### config.mk
export PLATFORM = asap7
export DESIGN_NAME = fwupd_packer
export DESIGN_NICKNAME = d
export VERILOG_FILES = /design/src/rtl/fwupd_packer.sv
export SDC_FILE = /design/constraint.sdc
export NUM_CORES = 1
export LEC_CHECK = 0
export ABC_AREA = 0
export BUFFER_PORTS_ARGS = -buffer_cell BUFx3_ASAP7_75t_R
export CELL_PAD_IN_SITES_DETAIL_PLACEMENT = 0
export CELL_PAD_IN_SITES_GLOBAL_PLACEMENT = 1
export CORE_MARGIN = 3
export CORE_UTILIZATION = 30
export CORNER = BC
export CTS_CLUSTER_SIZE = 30
export DETAILED_ROUTE_END_ITERATION = 6
export PLACE_DENSITY = 0.63
export SLEW_MARGIN = 25
export SYNTH_ARGS = -nofsm -noshare
export SYNTH_HDL_FRONTEND = slang
export SYNTH_SLANG_ARGS = --single-unit
### constraint.sdc
# times in ps, capacitances in fF
create_clock -name clk_i -period 410 [get_ports clk_i]
set_input_delay 20.5 -clock clk_i [delete_from_list [all_inputs] [get_ports clk_i]]
set_output_delay 20.5 -clock clk_i [all_outputs]
set_load 1 [all_outputs]
### src/rtl/fwupd_packer.sv
// Byte-to-word packer feeding the firmware-update URAM address counter.
// Fills a ping-pong pair of banks and stalls while the target bank is undrained.
module fwupd_packer #(
    parameter int NBYTES = 8,
    parameter int NWORDS = 128
) (
    input  logic                  clk_i,
    input  logic                  rst_i,
    input  logic [7:0]            dat_i,
    input  logic                  dat_valid_i,
    output logic                  dat_ready_o,
    output logic [8*NBYTES-1:0]   uram_dat_o,
    output logic                  uram_we_o,
    output logic [1:0]            bank_done_o,
    output logic [1:0]            bank_full_o,
    input  logic [1:0]            bank_release_i,
    output logic                  cur_bank_o
);

    localparam int BW = $clog2(NBYTES);
    localparam int WW = $clog2(NWORDS);

    typedef enum logic {FILL, STALL} state_t;

    state_t              state_q, state_d;
    logic [BW-1:0]       bcnt_q, bcnt_d;
    logic [WW-1:0]       wcnt_q, wcnt_d;
    logic [8*NBYTES-1:0] asm_q, asm_d;
    logic [8*NBYTES-1:0] dat_q, dat_d;
    logic                we_q, we_d;
    logic [1:0]          done_q, done_d;
    logic [1:0]          full_q, full_d;
    logic                cur_q, cur_d;

    logic accept;
    logic last_byte;
    logic last_word;
    logic bank_end;

    always_comb begin
        state_d = state_q;
        bcnt_d  = bcnt_q;
        wcnt_d  = wcnt_q;
        asm_d   = asm_q;
        dat_d   = dat_q;
        we_d    = 1'b0;
        done_d  = 2'b00;

        accept    = dat_valid_i && (state_q == FILL);
        last_byte = bcnt_q == BW'(NBYTES - 1);
        last_word = wcnt_q == WW'(NWORDS - 1);
        bank_end  = accept && last_byte && last_word;

        // A bank completed last cycle: mark it full (beats a same-cycle release)
        full_d = (full_q & ~bank_release_i) | done_q;
        cur_d  = cur_q ^ (|done_q);

        if (accept) begin
            asm_d[8*bcnt_q +: 8] = dat_i;
            bcnt_d = last_byte ? '0 : bcnt_q + 1'b1;
            if (last_byte) begin
                we_d   = 1'b1;
                dat_d  = asm_d;
                wcnt_d = wcnt_q + 1'b1;
                if (last_word) begin
                    done_d[cur_q] = 1'b1;
                end
            end
        end

        unique case (state_q)
            FILL: begin
                if ((bank_end && full_d[~cur_q]) ||
                    ((|done_q) && full_d[cur_d])) begin
                    state_d = STALL;
                end
            end
            STALL: begin
                if (!full_d[cur_d]) begin
                    state_d = FILL;
                end
            end
            default: state_d = FILL;
        endcase
    end

    always_ff @(posedge clk_i) begin
        if (rst_i) begin
            state_q <= FILL;
            bcnt_q  <= '0;
            wcnt_q  <= '0;
            asm_q   <= '0;
            dat_q   <= '0;
            we_q    <= 1'b0;
            done_q  <= 2'b00;
            full_q  <= 2'b00;
            cur_q   <= 1'b0;
        end else begin
            state_q <= state_d;
            bcnt_q  <= bcnt_d;
            wcnt_q  <= wcnt_d;
            asm_q   <= asm_d;
            dat_q   <= dat_d;
            we_q    <= we_d;
            done_q  <= done_d;
            full_q  <= full_d;
            cur_q   <= cur_d;
        end
    end

    assign dat_ready_o = (state_q == FILL);
    assign uram_dat_o  = dat_q;
    assign uram_we_o   = we_q;
    assign bank_done_o = done_q;
    assign bank_full_o = full_q;
    assign cur_bank_o  = cur_q;

endmodule
---- Yosys cells after proc, flatten, opt, wreduce, memory -nomap -nowiden ----
Cells that the tools add are included.
word-level totals
  register bits ........................... 145
  latch bits .............................. 0
  memory bits (writable) .................. 0
  bits in read-only memories .............. 0
  input port bits ......................... 13
  logic and storage cells ................. 52
  memories ................................ 0
cells by class
  add/sub/neg operators ................... 3
  $mul .................................... 0
  div/mod/pow operators ................... 0
  order comparisons ....................... 4
  equal/unequal tests ..................... 2
  shift operators ......................... 2
  mux-type cells .......................... 12
  bitwise gates (word level) .............. 9
  reduce and logical (&&, ||, !) cells .... 11
operator list
  operator                                                                      count
  64-bit bitwise mux                                                            1
  8-bit by 34-bit variable shift with 64-bit output, first input constant       1
  8-bit by 34-bit variable part select with 64-bit output                       1
  6-bit negator with 34-bit output                                              1
  1-bit two-way mux                                                             8
  7-bit by 1-bit adder with 7-bit output, second input constant                 1
  7-bit == test, second input constant                                          1
  1-bit logical AND                                                             6
  1-bit by 2-bit less-than comparator with 1-bit output, second input constant  3
  1-bit inverter                                                                5
  2-bit OR reduction                                                            2
  4-bit OR reduction                                                            1
  3-bit by 1-bit adder with 3-bit output, second input constant                 1
  3-bit == test, second input constant                                          1
  3-bit two-way mux                                                             1
  2-bit AND                                                                     1
  2-bit inverter                                                                1
  2-bit OR                                                                      1
  1-bit case mux with 2 select lines                                            1
  2-bit AND reduction                                                           1
  1-bit demux with 1-bit select                                                 1
  1-bit >= comparator, second input constant                                    1
  1-bit logical OR                                                              1
  1-bit bitwise XOR                                                             1

---- Depth between registers and ports, before layout ----
Gate-level depths: netlist of the first run.
  word-level depth ........................ 9
  mapped depth ............................ 7
  mapped depth without buffers ............ 4

---- Worst setup path after synthesis of the first run ----
No wires, ideal clock.
  path kind ............................... register -> register
  start ................................... register state_q
  end ..................................... register dat_q[62] (netlist: uram_dat_o[62])
  arrival ................................. 169.4 ps
  required time ........................... 395.5 ps
  slack ................................... 226.1 ps
  stages on the path, launching flop included .. 8
  period minus slack after synthesis ...... 183.9 ps
  cell sequence ........................... DFFHQNx1 -> BUFx2 -> NAND2x2 -> OR2x2 -> BUFx6f -> NAND2x2 -> BUFx12f -> OAI21x1
between the ends
  longest elaborated chain between the ends .. 3
RTL lines
  what                           RTL line  RTL
  start: declaration             25        state_t state_q, state_d;
  start signal: assignment       99        state_q <= state_d;
  1-bit inverter                 -
  1-bit logical AND              49        accept = dat_valid_i && (state_q == FILL);
  2-bit AND reduction (no line)  -
  end signal: assignment         103       dat_q <= dat_d;
  end: declaration               29        logic [8*NBYTES-1:0] dat_q, dat_d;
Every way passes these cells.
A chain may end at the register's enable or synchronous reset.

---- Worst setup path after layout of the first run ----
  start ................................... register bcnt_q[0]
  end ..................................... register dat_q[40] (netlist: uram_dat_o[40])
between the ends
  longest elaborated chain between the ends .. 3
  elaborated cells on any way between the ends .. 6
RTL lines
  what                                                                                                                                 RTL line  RTL
  start: declaration                                                                                                                   26        logic [BW-1:0] bcnt_q, bcnt_d;
  start signal: assignment                                                                                                             100       bcnt_q <= bcnt_d;
  6-bit negator with 34-bit output                                                                                                     59        asm_d[8*bcnt_q +: 8] = dat_i;
  8-bit by 34-bit variable part select with 64-bit output / 8-bit by 34-bit variable shift with 64-bit output (equally long branches)  59
  64-bit bitwise mux                                                                                                                   59
Several ways; a longest one is shown, not always the timed one.

==> out/qor.yml, run 1 <==
setup_path:
  cp_num_cells: 6
  r2r-start: "bcnt_q[0]$_SDFFE_PP0P_"
  critPathLaunchType: "flop"
  cell_type_group_with_the_largest_total_delay_on_the_critical_path: "simple AND/OR/NAND/NOR gates"
  reg2reg_slack_ps: 95
  slowest_cell_on_the_critical_path: "NAND2x2_ASAP7_75t_R"
  rr_worst_depth: 6
  crit_fanout: 32
  critPathKind: "flop to flop"
  crit_chain: "BUFx3 > OR3x1 > OR2x2 > NAND2x2 > BUFx6f > OAI22x1"
  critPathArrivalTime_ps: 371
  critical_path.max_stage_delay_ps: 59
  buffers_and_inverters_on_the_worst_path: 2
  critical_path_sink_type: "flop"
  rr_endpoint: "uram_dat_o[40]$_SDFFE_PP0P_"
  worst-endpoint-required_ps: 466
timing:
  final_max_slew_viol_count: 0
  timing.slew.headroom_pct: 54.8
  timing_worst_slew_pin_value_ps: 145
  final_hold_viol_count: 0
  grt_setup_unrepaired: "false"
  timing.fmax_mhz: 3170
  setup_violations: 0
  min_period_over_period_pct: 76.9
  finalWorstPathRequiredPeriod_ps: 315
  timing.clock.skew_ps: 3.71
  whs_ps: 7.25
  timing.setup.tns_ps: 0
synthesis:
  syn_area_per_cell_sq_um: 0.135
  synth_fa_ha_area_share_pct: 0
  compound_gate_portion_of_the_synthesized_area_pct: 27.5
  synth.yosys.warnings: 1
  postSynth.topFlopCell: "DFFHQNx1_ASAP7_75t_R"
  synthArstFlopShare_pct: 0
  netlist_area_sq_um: 88.6
  synth_sequential_area_ratio_pct: 45.1
  synth.ff_latch_count: 137
  synth_comb_area_leader: "compound AO/OA/AOI/OAI gates"
  synthXorXnorAreaFrac_pct: 1.27
  netlist-cell-type-count: 29
  synth_fp_nets: 669
  synth_simple_gate_area_share_pct: 16.4
  synthCells: 656
hold_path:
  worst_hold_path.num_cells: 5
  min-delay-start: "dat_i[3]"
  min_delay_worst_endpoint: "asm_q[27]$_SDFFE_PP0P_"
  hold_path_class: "input pin to flop"
die:
  die_w_um: 23.2
  start_util_pct: 30.9
  fp.dieArea_sq_um: 538
  core_sq_um: 287
  floorplan.io_pins: 84
  rows: 62
  fp.dieH_um: 23.2
clocking:
  ctsLongestPathBuffers: 2
  cts.sink_count: 137
  post-cts-setup-buffer-count: 0
  cts_tree: "built"
  holdBufCountCts: 22
  cts.repair.resized: 0
  clock_latency_ps: 62
  cts_inserted_buffers: 17
  cts-htree-levels: 4
  worst_setup_hold_path_clk_slew_ps: 12
  root_buffer: "BUFx4_ASAP7_75t_R"
placed_design:
  numPortBuffers: 83
  place.detailed.hpwl_um: 1480
  gp_congestion: 0.530
  number_of_placed_instances_taps_included: 814
  placed_area_sq_um: 95.3
global_routing:
  grt_overflow: 0
  vias_in_the_first_global_route: 5577
  grtUsageTotal_pct: 4.57
  grt_start_max_net_pins: 46
  wire_length_of_the_first_global_routing_pass_um: 3100
routing:
  detail_route.iter0.violations: 138
  vias: 5914
  detail_route.drc_violations: 0
  routed_wirelength_um: 2030
  drt-wirelength-per-cell_um: 2.34
  detail-route-antenna-nets: 0
  via_per_inst: 6.80
  drt_pass1_iterations: 4
power_and_ir_drop:
  max-vdd-ir-drop_v: 0.00297
  cellPowerDensity_mw_per_mm2: 11600
  power_leakage_nw: 65.4
final_layout:
  areaGrowthSynthToFinish_pct: 16.0
  antenna-diode-count: 0
  nets: 746
  post_route_cells_drive_above_1_share_pct: 32.0
  final_cell_area_sq_um: 103
  fin_cells: 870
run_status:
  status: "finished clean"
flow_run:
  cap_violations: 0
==> metrics by stage <==
step	util, %	total power, mW	setup WS [ps]
floorplan	-	0.619	226
global placement	33.3	0.624	116
detailed placement	33.3	0.625	114
CTS	35.8	1.20	117
global route	35.9	1.22	85.3
finish	35.9	1.19	94.5
==> flip-flops by register name, summed over array words and instances, names as in the netlist <==
name,flops
asm_q,56
bank_done_o,2
bank_full_o,2
bcnt_q,3
cur_bank_o,1
state_q,1
uram_dat_o,64
uram_we_o,1
wcnt_q,7
==> routing by layer <==
| layer | global-route usage, % | up-vias | share of wire, % | routed length, um |
|---|---|---|---|---|
| M7 | 0 | - | 0 | 0 |
| M6 | 0 | 0 | 0 | 0 |
| M5 | 1.12 | 0 | 2.8 | 57 |
| M4 | 2.52 | 45 | 9.8 | 199 |
| M3 | 8.38 | 259 | 45 | 922 |
| M2 | 10.3 | 3229 | 42 | 853 |
| M1 | - | 2381 | - | - |
==> Yosys cell counts (all sizes together) (2+ instances only) <==
master	n	area share, %
OAI22	36	5.9
NOR2	27	2.7
XOR2	4	0.72
AND5	12	1.6
AO21	57	5.6
AOI211	2	0.39
OR4	22	2.5
NAND2	34	3.5
AND2	10	0.99
OA211	23	3.0
INV	84	4.1
OA21	25	2.9
AND3	9	0.89
AOI21	69	9.1
AND4	2	0.23
DFFHQN	137	45
OR3	14	1.4
XNOR2	3	0.54
BUF	57	5.6
OAI21	3	0.39
OR2	23	2.3
==> tightest hold or removal path, delay by kind of cell <==
kind,cells,cell delay (ps)
buffers and inverters,3,41
AND/OR/NAND/NOR,1,10
AO/OA/AOI/OAI,1,8
==> final cells by class <==
class,instances,area [sq um]
fillers,1344,184
multi-input cells,378,40.0
flip-flops and latches,137,39.9
repair buffers,115,9.77
clock buffers,27,5.32
inverters,84,3.67
well taps,124,3.62
clock inverters,5,0.481
==> worst max-delay path by stage <==
stage / start / to / slack [ps]
2_1_floorplan: state_q$_SDFF_PP0_ / uram_dat_o[62]$_SDFFE_PP0P_ / 226
3_3_place_gp: bcnt_q[0]$_SDFFE_PP0P_ / uram_dat_o[43]$_SDFFE_PP0P_ / 116
3_5_place_dp: bcnt_q[0]$_SDFFE_PP0P_ / uram_dat_o[41]$_SDFFE_PP0P_ / 114
4_1_cts: bcnt_q[0]$_SDFFE_PP0P_ / uram_dat_o[41]$_SDFFE_PP0P_ / 117
5_1_grt: bcnt_q[0]$_SDFFE_PP0P_ / uram_dat_o[40]$_SDFFE_PP0P_ / 85
6_report: bcnt_q[0]$_SDFFE_PP0P_ / uram_dat_o[40]$_SDFFE_PP0P_ / 95
==> placed cells by master (no fill, tap or decap), drive strengths merged <==
cell type  Yosys  routed
AOI211         2       2
AOI21         69      69
NAND3          1       1
AND2          10      10
DFFHQN       137     137
OR2           23      23
XOR2           4       4
NAND2         34      34
OA21          25      25
OAI22         36      36
NOR2          27      27
AND4           2       2
OR5            1       1
OAI21          3       3
OA211         23      23
AND5          12      12
OR3           14      14
OR4           22      22
BUF           57     142
AND3           9       9
XNOR2          3       3
OA22           1       1
AO21          57      57
INV           84      89
==> report_power, final <==
group | internal, mW | switching (mW) | total, mW | leakage, nW
registers | 0.519 | 0.00645 | 0.526 | 22.5
clock network | 0.365 | 0.214 | 0.579 | 5.39
logic | 0.0328 | 0.0567 | 0.0895 | 37.5
total | 0.917 | 0.277 | 1.19 | 65.4
==> cell families after synthesis <==
kind of cell / Yosys count
flip-flops: 137
XOR/XNOR: 7
AO/OA/AOI/OAI: 216
buffers and inverters: 141
AND/OR/NAND/NOR: 155
Note: power is estimated with default switching activity, not from simulation.
==> run 2: changes to the inputs <==
--- a/config.mk
+++ b/config.mk
@@ -5,7 +5,7 @@
 export SDC_FILE = /design/constraint.sdc
 export NUM_CORES = 1
 export LEC_CHECK = 0
-export ABC_AREA = 0
+export ABC_AREA = 1
 export BUFFER_PORTS_ARGS = -buffer_cell BUFx3_ASAP7_75t_R
 export CELL_PAD_IN_SITES_DETAIL_PLACEMENT = 0
 export CELL_PAD_IN_SITES_GLOBAL_PLACEMENT = 1
@@ -14,7 +14,7 @@
 export CORNER = BC
 export CTS_CLUSTER_SIZE = 30
 export DETAILED_ROUTE_END_ITERATION = 6
-export PLACE_DENSITY = 0.63
+export PLACE_DENSITY = 0.65
 export SLEW_MARGIN = 25
 export SYNTH_ARGS = -nofsm -noshare
 export SYNTH_HDL_FRONTEND = slang
==> constraint.sdc (replaced) <==
# times in ps, capacitances in fF
create_clock -name clk_i -period 260 [get_ports clk_i]
set_input_delay 13 -clock clk_i [delete_from_list [all_inputs] [get_ports clk_i]]
set_output_delay 13 -clock clk_i [all_outputs]
set_load 1 [all_outputs]
==> out/qor.yml, run 2 <==
routing:
  detail_route.iter0.violations: 100  # -28%
  dr_wl_m4_um: 195  # -2.0%
  drt_pass1_iterations: 4  # unchanged
  via_per_inst: 6.37  # -6.4%
  m2_layer_wirelength_in_the_final_routing_um: 968  # +13%
  dr_wl_m3_um: 1030  # +11%
  drt-wirelength-per-cell_um: 2.26  # -3.4%
  vias: 6340  # +7.2%
  routed_wirelength_um: 2250  # +11%
  detail_route.drc_violations: 0  # unchanged
  detail-route-antenna-nets: 0  # unchanged
timing:
  finalWorstPathRequiredPeriod_ps: 211  # -105 ps
  final_max_slew_viol_count: 0  # unchanged
  final_hold_viol_count: 0  # unchanged
  setup_violations: 0  # unchanged
  whs_ps: 1.57  # -5.69 ps
  timing.clock.skew_ps: 5.28  # +1.57 ps
  timing_worst_slew_pin_value_ps: 157  # +12.3 ps
  timing.setup.tns_ps: 0  # unchanged
  timing.fmax_mhz: 4750  # +50%
  grt_setup_unrepaired: "false"
  min_period_over_period_pct: 81.0  # +4.1 points
  timing.slew.headroom_pct: 50.9  # -3.8 points
synthesis:
  synth_fp_nets: 773  # +16%
  netlist-cell-type-count: 29  # unchanged
  synthArstFlopShare_pct: 0  # unchanged
  synth_top_area_share_pct: 42.2  # -2.9 points
  synth.cells.most_frequent: "DFFHQNx1_ASAP7_75t_R (145), INVx1_ASAP7_75t_R (111), NAND2x1_ASAP7_75t_R (93), AO21x1_ASAP7_75t_R (88), AOI21x1_ASAP7_75t_R (75)"
  synth_sequential_area_ratio_pct: 42.2  # -2.9 points
  syn_area_per_cell_sq_um: 0.132  # -2.4%
  netlist_area_sq_um: 100  # +13%
  synth.yosys.warnings: 1  # unchanged
  post-synth-top-area-cell: "DFFHQNx1_ASAP7_75t_R"
  yosysMostFrequentCell: "DFFHQNx1_ASAP7_75t_R"
  synth.ff_latch_count: 145  # +5.8%
  postSynth.topFlopCell: "DFFHQNx1_ASAP7_75t_R"
  synth.area.top_cells: "DFFHQNx1_ASAP7_75t_R (42%), AOI21x1_ASAP7_75t_R (8.7%), NAND2x1_ASAP7_75t_R (8.1%)"
  synthCells: 760  # +16%
clocking:
  cts_inserted_buffers: 17  # unchanged
  worst_setup_hold_path_clk_slew_ps: 14  # +2 ps
  cts.sink_count: 145  # +5.8%
  root_buffer: "BUFx4_ASAP7_75t_R"
  cts_tree: "built"
  holdBufCountCts: 25  # +14%
  clock_latency_ps: 64  # +2 ps
  cts.repair.resized: 0  # unchanged
  ctsLongestPathBuffers: 2  # unchanged
  cts-htree-levels: 4  # unchanged
  post-cts-setup-buffer-count: 0  # unchanged
global_routing:
  wire_length_of_the_first_global_routing_pass_um: 3440  # +11%
  grtUsageTotal_pct: 4.65  # +0.085 points
  groute.layer.m3.usage_pct: 8.70  # +0.32 points
  grt_overflow: 0  # unchanged
  m2_routing_resource_usage_after_global_routing_pct: 10.5  # +0.24 points
  grtUsagem4_pct: 2.38  # -0.14 points
  top_usage_layer: "M2"
  vias_in_the_first_global_route: 5908  # +5.9%
  grt_start_max_net_pins: 74  # +61%
final_layout:
  final_cell_mix: "DFFHQNx1_ASAP7_75t_R (145), INVx1_ASAP7_75t_R (110), BUFx3_ASAP7_75t_R (97), NAND2x1_ASAP7_75t_R (92), AO21x1_ASAP7_75t_R (88)"
  fin_cells: 996  # +14%
  areaGrowthSynthToFinish_pct: 14.5
  sequential_cell_area_sq_um: 42.3  # +5.8%
  layout_commonest_cell: "DFFHQNx1_ASAP7_75t_R"
  final.fill_count: 1590  # +18%
  nets: 864  # +16%
  finish.utilization_pct: 35.3  # -0.60 points
  post_route_cells_drive_above_1_share_pct: 24.8  # -7.3 points
  antenna-diode-count: 0  # unchanged
  multi_input_comb_area_sq_um: 47.0  # +18%
hold_path:
  worst_hold_path.num_cells: 5  # unchanged
  hold_path_class: "input pin to flop"
run_status:
  status: "finished clean"
power_and_ir_drop:
  power_leakage_nw: 71.2  # +8.9%
  cellPowerDensity_mw_per_mm2: 17000  # +46%
  max-vdd-ir-drop_v: 0.00519  # +75%
setup_path:
  crit_fanout: 21  # -34%
  worst-endpoint-required_ps: 308  # -157 ps
  critical_path_sink_type: "flop"
  critPathLaunchType: "flop"
  critical_path.max_stage_delay_ps: 65  # +6 ps
  reg2reg_slack_ps: 49  # -45 ps
  rr_worst_depth: 5  # -1
  crit_chain: "NOR3x2 > NAND2x2 > AND2x4 > INVx5 > OAI22x1"
  slowest_cell_on_the_critical_path: "DFFHQNx1_ASAP7_75t_R"
  critPathKind: "flop to flop"
  critPathArrivalTime_ps: 259  # -112 ps
placed_design:
  place.detailed.hpwl_um: 1550  # +4.6%
  numPortBuffers: 83  # unchanged
  gp_congestion: 0.518  # -2.4%
  number_of_placed_instances_taps_included: 939  # +15%
die:
  start_util_pct: 30.8  # -0.12 points
  core_sq_um: 325  # +14%
  floorplan.io_pins: 84  # unchanged
  die_w_um: 24.3  # +4.7%
  fp.dieH_um: 24.3  # +4.7%
  fp.dieArea_sq_um: 589  # +9.6%
  rows: 66  # +6.5%
flow_run:
  cap_violations: 0  # unchanged
==> run 2: cell count changes after synthesis, moves of 19 or more <==
cell	change
INVx1_ASAP7_75t_R	+27
OA21x2_ASAP7_75t_R	-19
NAND2x1_ASAP7_75t_R	+61
AO21x1_ASAP7_75t_R	+31
OAI21x1_ASAP7_75t_R	+60
OR2x2_ASAP7_75t_R	-22
OA22x2_ASAP7_75t_R	+19
NOR2x1_ASAP7_75t_R	+24
OA211x2_ASAP7_75t_R	-22
OR4x1_ASAP7_75t_R	-22
==> run 2: area by class of cell <==
type | instances | share of cell area [%]
Clock inverter | 9 | 0.699
Sequential cell | 145 | 36.8
Timing Repair Buffer | 126 | 9.49
Multi-Input combinational cell | 445 | 41.0
Inverter | 116 | 4.54
Clock buffer | 23 | 4.09
Tap cell | 132 | 3.35
==> run 2: stage by stage <==
stage                     power, mW  cell area, sq um  worst slack (ps)
after detailed placement       1.08               107              52.0
final                          1.95               115              49.3
after CTS                      1.96               115              49.0
after floorplan                1.07               100              83.8
after global placement         1.08               107              51.1
after global routing           2.00               115              41.7
==> run 2: final timing paths <==
kind	from	endpoint
hold / removal	dat_i[5]	asm_q[21]$_SDFFE_PP0P_
setup reg to reg	bcnt_q[0]$_SDFFE_PP0P_	uram_dat_o[61]$_SDFFE_PP0P_
setup / recovery	bcnt_q[0]$_SDFFE_PP0P_	uram_dat_o[61]$_SDFFE_PP0P_
hold reg to reg	uram_dat_o[1]$_SDFFE_PP0P_	uram_dat_o[1]$_SDFFE_PP0P_
==> run 2: per-layer routing <==
layer | vias up | share of wire [%]
M7 | - | 0
M6 | 0 | 0
M5 | 0 | 2.5
M4 | 58 | 8.7
M3 | 207 | 46
M2 | 3450 | 43
M1 | 2625 | -
==> run 2: logic make-up (layout without fill, tap and decap cells) <==
group | count (synthesis) | after routing | share of synthesized area (%)
compound gates | 273 | 273 | 30.3
simple gates | 170 | 170 | 16.3
xor+xnor | 2 | 2 | 0.320
flops | 145 | 145 | 42.2
buf+inv | 170 | 274 | 10.9
==> run 2: where the power goes <==
part	leakage, nW	switching, mW	internal, mW
Clock	5.08	0.366	0.527
Combinational	42.3	0.118	0.0608
Sequential	23.8	0.0141	0.864
Total	71.2	0.498	1.45
==> run 2: critical path, delay by kind of cell (launching register included) <==
kind            cells  cell delay, ps
compound gates      1              16
buf+inv             1              27
simple gates        3              78
flops               1              65
==> run 3: changes to the inputs <==
--- a/config.mk
+++ b/config.mk
@@ -14,7 +14,7 @@
 export CORNER = BC
 export CTS_CLUSTER_SIZE = 30
 export DETAILED_ROUTE_END_ITERATION = 6
-export PLACE_DENSITY = 0.65
+export PLACE_DENSITY = 0.63
 export SLEW_MARGIN = 25
 export SYNTH_ARGS = -nofsm -noshare
 export SYNTH_HDL_FRONTEND = slang
==> constraint.sdc (replaced) <==
# times in ps, capacitances in fF
create_clock -name clk_i -period 200 [get_ports clk_i]
set_input_delay 10 -clock clk_i [delete_from_list [all_inputs] [get_ports clk_i]]
set_output_delay 10 -clock clk_i [all_outputs]
set_load 1 [all_outputs]
==> out/qor.yml, run 3 (synthesis results as in run 2) <==
routing:
  detail-route-antenna-nets: 0  # unchanged
  detail_route.drc_violations: 0  # unchanged
  routed_wirelength_um: 2260  # +0.71%
  vias: 6425  # +1.3%
  drt_pass1_iterations: 4  # unchanged
  drt-wirelength-per-cell_um: 2.24  # -0.68%
  detail_route.iter0.violations: 91  # -9.0%
  via_per_inst: 6.36  # about the same
power_and_ir_drop:
  sw_share_pct: 24.3  # -1.2 points
  p_switching_uw: 671  # +35%
  cellInternalPower_mw: 2.09  # +44%
  power_leakage_nw: 74.4  # +4.5%
  cellPowerDensity_mw_per_mm2: 23300  # +37%
  seqPwrFrac_pct: 41.3  # -3.7 points
  power.share.clock_pct: 49.8  # +4.0 points
  max-vdd-ir-drop_v: 0.00760  # +47%
  comb_power_share_pct: 8.8  # -0.4 points
global_routing:
  groute.layer.m3.usage_pct: 9.08  # +0.39 points
  grtUsageTotal_pct: 4.66  # about the same
  vias_in_the_first_global_route: 5974  # +1.1%
  grt_start_max_net_pins: 74  # unchanged
  grtUsagem4_pct: 2.26  # -0.12 points
  m2_routing_resource_usage_after_global_routing_pct: 10.2  # -0.34 points
  wire_length_of_the_first_global_routing_pass_um: 3440  # about the same
  top_usage_layer: "M2"
  grt_overflow: 0  # unchanged
setup_path:
  worst-endpoint-required_ps: 248  # -61 ps
  critPathKind: "flop to flop"
  critical_path_sink_type: "flop"
  critPathArrivalTime_ps: 236  # -23 ps
  crit_fanout: 23  # +9.5%
  critPathLaunchType: "flop"
  critical_path.max_stage_delay_ps: 48  # -17 ps
  slowest_cell_on_the_critical_path: "DFFHQNx1_ASAP7_75t_R"
  crit_chain: "BUFx6f > INVx2 > AND3x2 > NAND2x1 > AO21x1 > AOI21x1"
final_layout:
  layout_commonest_cell: "DFFHQNx1_ASAP7_75t_R"
  final_cell_mix: "DFFHQNx1_ASAP7_75t_R (145), INVx1_ASAP7_75t_R (110), BUFx3_ASAP7_75t_R (98), NAND2x1_ASAP7_75t_R (92), AO21x1_ASAP7_75t_R (88)"
  antenna-diode-count: 0  # unchanged
  final_cell_area_sq_um: 118  # +2.9%
  nets: 878  # +1.6%
  areaGrowthSynthToFinish_pct: 17.8
  post_route_cells_drive_above_1_share_pct: 26.1  # +1.3 points
  final.fill_count: 1582  # -0.50%
  finish.utilization_pct: 36.3  # +1.0 points
clocking:
  clock_latency_ps: 62  # -2 ps
  cts_inserted_buffers: 17  # unchanged
  cts.sink_count: 145  # unchanged
  root_buffer: "BUFx4_ASAP7_75t_R"
  post-cts-setup-buffer-count: 0  # unchanged
  worst_setup_hold_path_clk_slew_ps: 13  # about the same
  cts_tree: "built"
  ctsLongestPathBuffers: 2  # unchanged
  cts-htree-levels: 4  # unchanged
timing:
  whs_ps: 2.15  # +0.587 ps
  timing.slew.headroom_pct: 59.1  # +8.2 points
  timing.clock.skew_ps: 3.70  # -1.58 ps
  setup_violations: 0  # unchanged
  timing_worst_slew_pin_value_ps: 131  # -26.1 ps
  final_hold_viol_count: 0  # unchanged
  post-route-worst-setup-slack_ps: 11.8  # -37.5 ps
  timing.setup.tns_ps: 0  # unchanged
  grt_setup_unrepaired: "false"
  timing.fmax_mhz: 5310  # +12%
  final_max_slew_viol_count: 0  # unchanged
  min_period_over_period_pct: 94.1  # +13 points
  finalWorstPathRequiredPeriod_ps: 188  # -22.5 ps
run_status:
  status: "finished clean"
die:
  fp.dieArea_sq_um: 589  # unchanged
  core_sq_um: 325  # unchanged
  fp.dieH_um: 24.3  # unchanged
  rows: 66  # unchanged
  start_util_pct: 30.8  # unchanged
  die_w_um: 24.3  # unchanged
  floorplan.io_pins: 84  # unchanged
flow_run:
  cap_violations: 0  # unchanged
placed_design:
  place.detailed.hpwl_um: 1590  # +2.4%
  placed_area_sq_um: 108  # +0.91%
  gp_congestion: 0.519  # +0.29%
  numPortBuffers: 83  # unchanged
  placement.setup.worst_slack_ps: 6.43  # -45.5 ps
hold_path:
  hold_path_class: "input pin to flop"
run 3: changes by cell type in the layout (fill, tap and decap cells not counted), sizes merged:
cell	change
CKINVDC	+3
BUF	+15
INV	-4
run 3: stage by stage:
stage,instances,total power [mW]
2_1_floorplan,760,1.39
3_3_place_gp,946,1.41
3_5_place_dp,946,1.41
4_1_cts,1010,2.78
5_1_grt,1010,2.82
6_report,1010,2.76
run 3: worst paths after layout:
path | slack [ps] | startpoint | to | depth (start not counted)
worst max-delay path | 12 | bcnt_q[2]$_SDFFE_PP0P_ | asm_q[39]$_SDFFE_PP0P_ | 6
worst min-delay path | 2 | dat_i[4] | uram_dat_o[20]$_SDFFE_PP0P_ | 5
worst max register to register | 12 | bcnt_q[2]$_SDFFE_PP0P_ | asm_q[39]$_SDFFE_PP0P_ | 6
worst min register to register | 35 | uram_dat_o[1]$_SDFFE_PP0P_ | uram_dat_o[1]$_SDFFE_PP0P_ | 1
run 3: worst max-delay path, delay by kind of cell (launching register included):
family	cells	cell delay, ps
AND/OR/NAND/NOR	2	47
buffers and inverters	2	43
AO/OA/AOI/OAI	2	31
flip-flops	1	48
run 3: area by class of cell:
| cell class | instances | area [sq um] | share of cell area (%) |
|---|---|---|---|
| timing repair buffer | 140 | 12.4 | 10.5 |
| sequential | 145 | 42.3 | 35.8 |
| tap | 132 | 3.85 | 3.26 |
| multi-input combinational | 445 | 47.1 | 39.9 |
| inverter | 116 | 5.22 | 4.42 |
| clock buffer | 24 | 5.90 | 5.00 |
| clock inverter | 8 | 1.40 | 1.19 |
run 3: power by group through the flow:
| stage | clock (mW) | sequential (mW) | combinational [mW] |
|---|---|---|---|
| 4_1_cts | 1.39 | 1.14 | 0.247 |
| 3_3_place_gp | 0 | 1.17 | 0.233 |
| 2_1_floorplan | 0 | 1.17 | 0.216 |
| 6_report | 1.37 | 1.14 | 0.244 |
| 5_1_grt | 1.42 | 1.14 | 0.257 |
| 3_5_place_dp | 0 | 1.17 | 0.233 |
run 3: per-layer routing:
metal	vias up	routed length (um)
M6	0	0
M2	3512	942
M3	206	1080
M5	0	64
M7	-	0
M4	54	177
M1	2653	-
run 3: timing repair:
| action | in CTS | in global routing |
|---|---|---|
| endpoints found under the setup margin | 0 | 16 |
| gates resized for setup | 0 | 1 |
| hold endpoints to repair | 134 | 0 |
| hold buffers | 32 | 0 |
